--- src/rtl/mips_pkg.sv ---
// Shared instruction-set definitions: op kinds, 6-bit control codes, field positions.
// The control decoder consumes the same code constants the loader encodes with.
package mips_pkg;

    typedef enum logic [3:0] {
        OP_AND, OP_OR, OP_NOR, OP_ADD, OP_SUB, OP_SLT, OP_DIV, OP_MULT,
        OP_MFHI, OP_MFLO, OP_ADDI, OP_LW, OP_SW, OP_BEQ, OP_J,
        OP_INVALID = 4'd15
    } op_kind_e;

    typedef enum logic [1:0] { FMT_R, FMT_I, FMT_J } fmt_e;

    typedef enum logic [1:0] { ST_IDLE, ST_LOAD, ST_DONE, ST_ERR } ld_state_e;

    localparam logic [5:0] CODE_AND  = 6'b100100;
    localparam logic [5:0] CODE_OR   = 6'b100101;
    localparam logic [5:0] CODE_NOR  = 6'b100111;
    localparam logic [5:0] CODE_ADD  = 6'b100000;
    localparam logic [5:0] CODE_SUB  = 6'b100010;
    localparam logic [5:0] CODE_SLT  = 6'b101010;
    localparam logic [5:0] CODE_DIV  = 6'b101111;
    localparam logic [5:0] CODE_MULT = 6'b101000;
    localparam logic [5:0] CODE_MFHI = 6'b010000;
    localparam logic [5:0] CODE_MFLO = 6'b010010;
    localparam logic [5:0] CODE_ADDI = 6'b001000;
    localparam logic [5:0] CODE_LW   = 6'b100011;
    localparam logic [5:0] CODE_SW   = 6'b101011;
    localparam logic [5:0] CODE_BEQ  = 6'b000100;
    localparam logic [5:0] CODE_J    = 6'b000010;

    localparam int OP_LSB    = 26;
    localparam int RS_LSB    = 21;
    localparam int RT_LSB    = 16;
    localparam int RD_LSB    = 11;
    localparam int SHAMT_LSB = 6;
    localparam int FUNCT_LSB = 0;
    localparam int IMM_W     = 16;
    localparam int TGT_W     = 26;

    function automatic logic [5:0] op_code(input op_kind_e op);
        case (op)
            OP_AND:  return CODE_AND;
            OP_OR:   return CODE_OR;
            OP_NOR:  return CODE_NOR;
            OP_ADD:  return CODE_ADD;
            OP_SUB:  return CODE_SUB;
            OP_SLT:  return CODE_SLT;
            OP_DIV:  return CODE_DIV;
            OP_MULT: return CODE_MULT;
            OP_MFHI: return CODE_MFHI;
            OP_MFLO: return CODE_MFLO;
            OP_ADDI: return CODE_ADDI;
            OP_LW:   return CODE_LW;
            OP_SW:   return CODE_SW;
            OP_BEQ:  return CODE_BEQ;
            OP_J:    return CODE_J;
            default: return 6'b000000;
        endcase
    endfunction

    function automatic fmt_e op_fmt(input op_kind_e op);
        case (op)
            OP_ADDI, OP_LW, OP_SW, OP_BEQ: return FMT_I;
            OP_J:                          return FMT_J;
            default:                       return FMT_R;
        endcase
    endfunction

endpackage

--- src/rtl/inst_encoder.sv ---
// Combinational packer: op kind plus register/immediate fields -> 32-bit word.
// R-format words repeat the control code in the funct field.
module inst_encoder
    import mips_pkg::*;
(
    input  logic [3:0]  op,
    input  logic [4:0]  rs,
    input  logic [4:0]  rt,
    input  logic [4:0]  rd,
    input  logic [25:0] imm,
    output logic [31:0] word,
    output logic        invalid
);

    logic [5:0] code;
    fmt_e       fmt;

    always_comb begin
        word    = '0;
        invalid = 1'b0;
        code    = op_code(op_kind_e'(op));
        fmt     = op_fmt(op_kind_e'(op));
        if (op_kind_e'(op) == OP_INVALID) begin
            invalid = 1'b1;
        end else begin
            word[OP_LSB +: 6] = code;
            case (fmt)
                FMT_R: begin
                    word[RS_LSB +: 5]    = rs;
                    word[RT_LSB +: 5]    = rt;
                    word[RD_LSB +: 5]    = rd;
                    word[SHAMT_LSB +: 5] = 5'd0;
                    word[FUNCT_LSB +: 6] = code;
                end
                FMT_I: begin
                    word[RS_LSB +: 5] = rs;
                    word[RT_LSB +: 5] = rt;
                    word[IMM_W-1:0]   = imm[IMM_W-1:0];
                end
                default: word[TGT_W-1:0] = imm;
            endcase
        end
    end

endmodule

--- src/rtl/inst_program_loader.sv ---
// Stream-to-memory program loader: encodes accepted descriptions and writes
// them to consecutive instruction-memory words starting at a latched base.
module inst_program_loader
    import mips_pkg::*;
#(
    parameter int ADDR_W = 8
) (
    input  logic              clk,
    input  logic              rst,
    input  logic              start,
    input  logic [ADDR_W-1:0] base_addr,
    input  logic [ADDR_W:0]   count,
    input  logic              in_valid,
    output logic              in_ready,
    input  logic [3:0]        in_op,
    input  logic [4:0]        in_rs,
    input  logic [4:0]        in_rt,
    input  logic [4:0]        in_rd,
    input  logic [25:0]       in_imm,
    output logic              mem_we,
    output logic [ADDR_W-1:0] mem_addr,
    output logic [31:0]       mem_wdata,
    output logic              busy,
    output logic              done,
    output logic              error,
    output logic [ADDR_W:0]   words_written
);

    ld_state_e         state_q, state_d;
    logic [ADDR_W-1:0] base_q, base_d;
    logic [ADDR_W:0]   remaining_q, remaining_d;
    logic [ADDR_W:0]   ww_q, ww_d;
    logic              mem_we_q, mem_we_d;
    logic [ADDR_W-1:0] mem_addr_q, mem_addr_d;
    logic [31:0]       mem_wdata_q, mem_wdata_d;
    logic              done_q, done_d;
    logic              error_q, error_d;

    logic [31:0] enc_word;
    logic        enc_invalid;
    logic        accept;

    inst_encoder u_enc (
        .op      (in_op),
        .rs      (in_rs),
        .rt      (in_rt),
        .rd      (in_rd),
        .imm     (in_imm),
        .word    (enc_word),
        .invalid (enc_invalid)
    );

    assign busy     = (state_q == ST_LOAD);
    assign in_ready = busy && (remaining_q != '0);
    assign accept   = in_valid && in_ready;

    always_comb begin
        state_d     = state_q;
        base_d      = base_q;
        remaining_d = remaining_q;
        ww_d        = ww_q;
        mem_we_d    = 1'b0;
        mem_addr_d  = mem_addr_q;
        mem_wdata_d = mem_wdata_q;
        done_d      = 1'b0;
        error_d     = error_q;
        case (state_q)
            ST_LOAD: begin
                if (accept) begin
                    if (enc_invalid) begin
                        // Abort: the stream is left where it stopped, nothing more is consumed.
                        error_d = 1'b1;
                        state_d = ST_ERR;
                    end else begin
                        mem_we_d    = 1'b1;
                        mem_addr_d  = base_q + ww_q[ADDR_W-1:0];
                        mem_wdata_d = enc_word;
                        ww_d        = ww_q + 1'b1;
                        remaining_d = remaining_q - 1'b1;
                        if (remaining_q == (ADDR_W+1)'(1)) begin
                            state_d = ST_DONE;
                            done_d  = 1'b1;
                        end
                    end
                end
            end
            default: begin
                if (start) begin
                    base_d      = base_addr;
                    remaining_d = count;
                    ww_d        = '0;
                    error_d     = 1'b0;
                    if (count == '0) begin
                        state_d = ST_DONE;
                        done_d  = 1'b1;
                    end else begin
                        state_d = ST_LOAD;
                    end
                end
            end
        endcase
    end

    always_ff @(posedge clk) begin
        if (rst) begin
            state_q     <= ST_IDLE;
            base_q      <= '0;
            remaining_q <= '0;
            ww_q        <= '0;
            mem_we_q    <= 1'b0;
            mem_addr_q  <= '0;
            mem_wdata_q <= '0;
            done_q      <= 1'b0;
            error_q     <= 1'b0;
        end else begin
            state_q     <= state_d;
            base_q      <= base_d;
            remaining_q <= remaining_d;
            ww_q        <= ww_d;
            mem_we_q    <= mem_we_d;
            mem_addr_q  <= mem_addr_d;
            mem_wdata_q <= mem_wdata_d;
            done_q      <= done_d;
            error_q     <= error_d;
        end
    end

    assign mem_we        = mem_we_q;
    assign mem_addr      = mem_addr_q;
    assign mem_wdata     = mem_wdata_q;
    assign done          = done_q;
    assign error         = error_q;
    assign words_written = ww_q;

endmodule

--- config.mk ---
export PLATFORM = ihp-sg13g2
export DESIGN_NAME = inst_program_loader
export DESIGN_NICKNAME = d
export VERILOG_FILES = /design/src/rtl/mips_pkg.sv /design/src/rtl/inst_encoder.sv /design/src/rtl/inst_program_loader.sv
export SDC_FILE = /design/constraint.sdc
export NUM_CORES = 1
export LEC_CHECK = 0
export BUFFER_PORTS_ARGS = -buffer_cell sg13g2_buf_2
export CAP_MARGIN = 25
export CORE_MARGIN = 20
export CORE_UTILIZATION = 54
export CTS_CLUSTER_SIZE = 4
export DETAILED_ROUTE_END_ITERATION = 10
export PLACE_DENSITY = 0.83
export RECOVER_POWER = 100
export SKIP_CTS_REPAIR_TIMING = 1
export SLEW_MARGIN = 0
export SYNTH_ARGS = -nofsm -noshare
export SYNTH_HDL_FRONTEND = slang
export SYNTH_SLANG_ARGS = --single-unit
export TNS_END_PERCENT = 100
--- constraint.sdc ---
create_clock -name clk -period 1.6 [get_ports clk]
set_input_delay 0.16 -clock clk [delete_from_list [all_inputs] [get_ports clk]]
set_output_delay 0.16 -clock clk [all_outputs]
set_load 0.01 [all_outputs]
==> qor_table.md <==
| Parameter | This run | Unit |
|:---|:---|:---|
| Status | finished, violations left | - |
| Violations in the final reports | max-fanout violations | - |
| Worst R2R Path Depth | 7 | - |
| Core outline area | 13,300 | sq um |
| Flop2flop setup slack | 0.19 | ns |
| Footprint of the multi-input gates | 3420 | sq um |
| Die area | 24,800 | sq um |
| Maximum buffer depth of the clock tree | 2 | - |
| Crit path DAT | 1.62 | ns |
| Actual slew at the worst max-slew pin | 0.280 | ns |
| End point of the critical path | words_written[7] | - |
| Post-synth design cell area | 7440 | sq um |
| Clk_skew | 0.00630 | ns |
| Detail-routed via count per cell | 5.63 | - |
| Wire length reported by the detailed router | 16,400 | um |
| Cell count after synthesis | 481 | - |
| Area growth from synthesis to layout | 26.1 | % |
| Commonest non-fill, non-tap cell in the layout | sg13g2_buf_1 | - |
| Avg WL per Cell | 23.4 | um |
| Effective utilization at floorplan | 56.0 | % |
| Syn Area/Cell | 15.5 | sq um |
| Cell total after placement | 669 | - |
| Static leakage | 0.281 | uW |
| Req. time, crit path | 1.81 | ns |
| Post-DP Area | 8930 | sq um |
| Min-delay src | rst | - |
| Via count | 3,953 | - |
| Count of inserted tapcells | 0 | - |
| Clock tree from TritonCTS | done | - |
| Antenna cells | 0 | - |
| Final-stage net count | 761 | - |
| All-Layer GR Usage | 9.03 | % |
| Category of the worst setup path capture point | flop | - |
| Die Ht | 157 | um |
| FF-to-FF End | words_written[7] | - |
| Type of the worst setup path | reg2reg | - |
| Int Power | 3490 | uW |
| Crit path launch type | flop | - |
| Yosys Warn Count | 1 | - |
| Library cell occupying the most area in the post-synthesis netlist | sg13g2_dfrbpq_1 | - |
| Gate power share | 11.3 | % |
| Number of cell rows | 30 | - |
| Number of levels the H-tree was split into | 4 | - |
| Max Clock Freq | 0.709 | GHz |
| Via count of the first global-routing pass | 3,892 | - |
| TritonCTS Buffers | 17 | - |
| Power per unit of standard cell area | 461 | nW/um^2 |
| Clock group share of total power | 29.4 | % |
| Final setup TNS | 0 | ns |
| Commonest non-fill, non-tap cells in the layout | sg13g2_buf_1, sg13g2_nor2_1, sg13g2_dfrbpq_1, sg13g2_tiehi, sg13g2_buf_2 | - |
| Share of post-route cells with drive strength above 1 | 13.1 | % |
| Crit share post-route | 88.2 | % |
| Max-slew violation count | 0 | - |
| Final design area excluding fillers | 9370 | sq um |
| Largest net degree at the start of global routing | 17 | - |
| Peak supply drop | 9540 | uV |
| Global route total overflow | 0 | - |
| Final ANT Viol Nets | 0 | - |
| Final estimated routing congestion in global placement | 0.516 | - |
| Distinct cell type count of the synthesized netlist | 35 | - |
| Hold Path Class | in2reg | - |
| Clock root buffer | sg13g2_buf_4 | - |
| Count of pins on the block boundary | 120 | - |
| Max-capacitance violation count | 0 | - |
| Top cell type's share of synthesized area | 46.8 | % |
| Seq cells post-synth | 71 | - |
| Sink Count | 71 | - |
| First-pass GRT wire length | 25,200 | um |
| Sequential cell area in the final layout | 3480 | sq um |
| Final standard cell count with taps included and fillers excluded | 702 | - |
| Timing startpoint of the critical path | state_q[1] | - |
| Headroom to the max-slew limit | 88.8 | % |
| Count of endpoints failing setup in the final report | 0 | - |
| Initial antenna violation count | 0 | - |
| Launch instance of the worst register-to-register path | state_q[1] | - |
| Initial detailed-routing violation count | 253 | - |
| Sw Share | 19.2 | % |
| Insertion delay to the later sink of the worst-skew pair | 0.33 | ns |
| DRC | 0 | - |
| HPWL after detailed placement | 13,400 | um |
| Max-fanout violation count | 1 | - |
| Switching power total | 830 | uW |
| Clock-pin slew on the worst setup and hold paths | 0.03 | ns |
| Total iterations of the first detailed-routing run | 4 | - |
| Sequential cell fraction of total power | 59.3 | % |
| Hold violation count in the final report | 0 | - |
| Setup repair after global routing missed its margin | no | - |
| Max FO, Critical Path | 8 | - |
| Min Tclk post-route | 1.41 | ns |
| Portion of the post-synthesis area used by sequential elements | 46.8 | % |
| Top cells by area, synth | sg13g2_dfrbpq_1, sg13g2_nor2_1, sg13g2_a21oi_1 | - |
| Number of I/O port buffers | 119 | - |
| Fillers | 705 | - |
| Die X-Extent | 157 | um |
[routing by layer]
layer   vias to the layer above  wire length (um)  global-route usage (%)
Metal5                        -                 0                       0
Metal4                        0               843                       0
Metal3                      120              6350                    12.5
Metal2                     1776              9210                    25.2
Metal1                     2057                 -                       -
[power groups by stage]
stage	Sequential, uW	Clock [uW]	Combinational (uW)
final	2560	1270	488
after global routing	2570	1370	544
after CTS	2570	1300	488
after detailed placement	2590	0	485
after global placement	2590	0	472
after floorplan	2590	0	313
[synthesized netlist by cell type (all sizes together)]
cell type,n
a21o,1
inv,16
a221oi,8
tiehi,1
nor3,30
or2,3
xor2,10
nand2b,4
nor2b,3
or3,3
mux2,20
a22oi,11
buf,43
nor2,81
o21ai,31
or4,1
nand3b,1
nand4,6
and3,7
xnor2,10
nor4,4
a21oi,49
and4,1
nand3,11
dfrbpq,71
mux4,1
and2,11
nand2,43
[flip-flops by register name, summed over array words and instances (netlist names)]
signal,flops
mem_wdata,32
mem_addr,8
error,1
remaining_q,9
mem_we,1
words_written,9
state_q,2
base_q,8
done,1
[how the worst min path moves through the flow]
stage / to / slack (ns) / cells past startpoint
global route: mem_wdata[12] / 0.004 / 2
global placement: mem_addr[1] / 0.28 / 2
detailed placement: mem_addr[2] / 0.29 / 2
floorplan: base_q[0] / 0.27 / 2
CTS: base_q[7] / -0.01 / 3
finish: mem_wdata[13] / 0.02 / 2
[cell families after synthesis]
| family | after synthesis | share of synthesized area (%) |
|---|---|---|
| muxes | 21 | 5.39 |
| DFF | 71 | 46.8 |
| xor gates and xnor gates | 20 | 3.90 |
| other | 1 | 0.0976 |
| AOI/OAI and AO/OA | 100 | 13.1 |
| and+or+nand+nor | 209 | 23.7 |
| buffers and inverters | 59 | 7.00 |
[critical path, cell delays in order, from the launching register on]
cell             delay, ns
sg13g2_dfrbpq_1       0.20
sg13g2_nand3b_1       0.17
sg13g2_nand2b_1       0.17
sg13g2_o21ai_1        0.18
sg13g2_buf_1          0.21
sg13g2_nand4_1        0.16
sg13g2_xor2_1         0.13
sg13g2_nor2_1         0.06
[area by class of cell]
class,instances,area share (%)
multi-input combinational,350,36.5
sequential,71,37.1
inverter,16,0.968
timing repair buffer,168,15.2
tie,71,5.50
clock inverter,9,0.523
clock buffer,17,4.18
[through the flow]
stage	util, %	total power [uW]	hold slack [ns]	worst slack [ns]
4_1_cts	70.5	4350	-0.0140	0.191
3_3_place_gp	67.2	3060	0.285	0.191
3_5_place_dp	67.2	3080	0.292	0.178
5_1_grt	70.6	4490	0.00439	0.0404
2_1_floorplan	-	2900	0.266	0.425
6_report	70.6	4320	0.0156	0.189
Power figures use the tool's default switching activity.
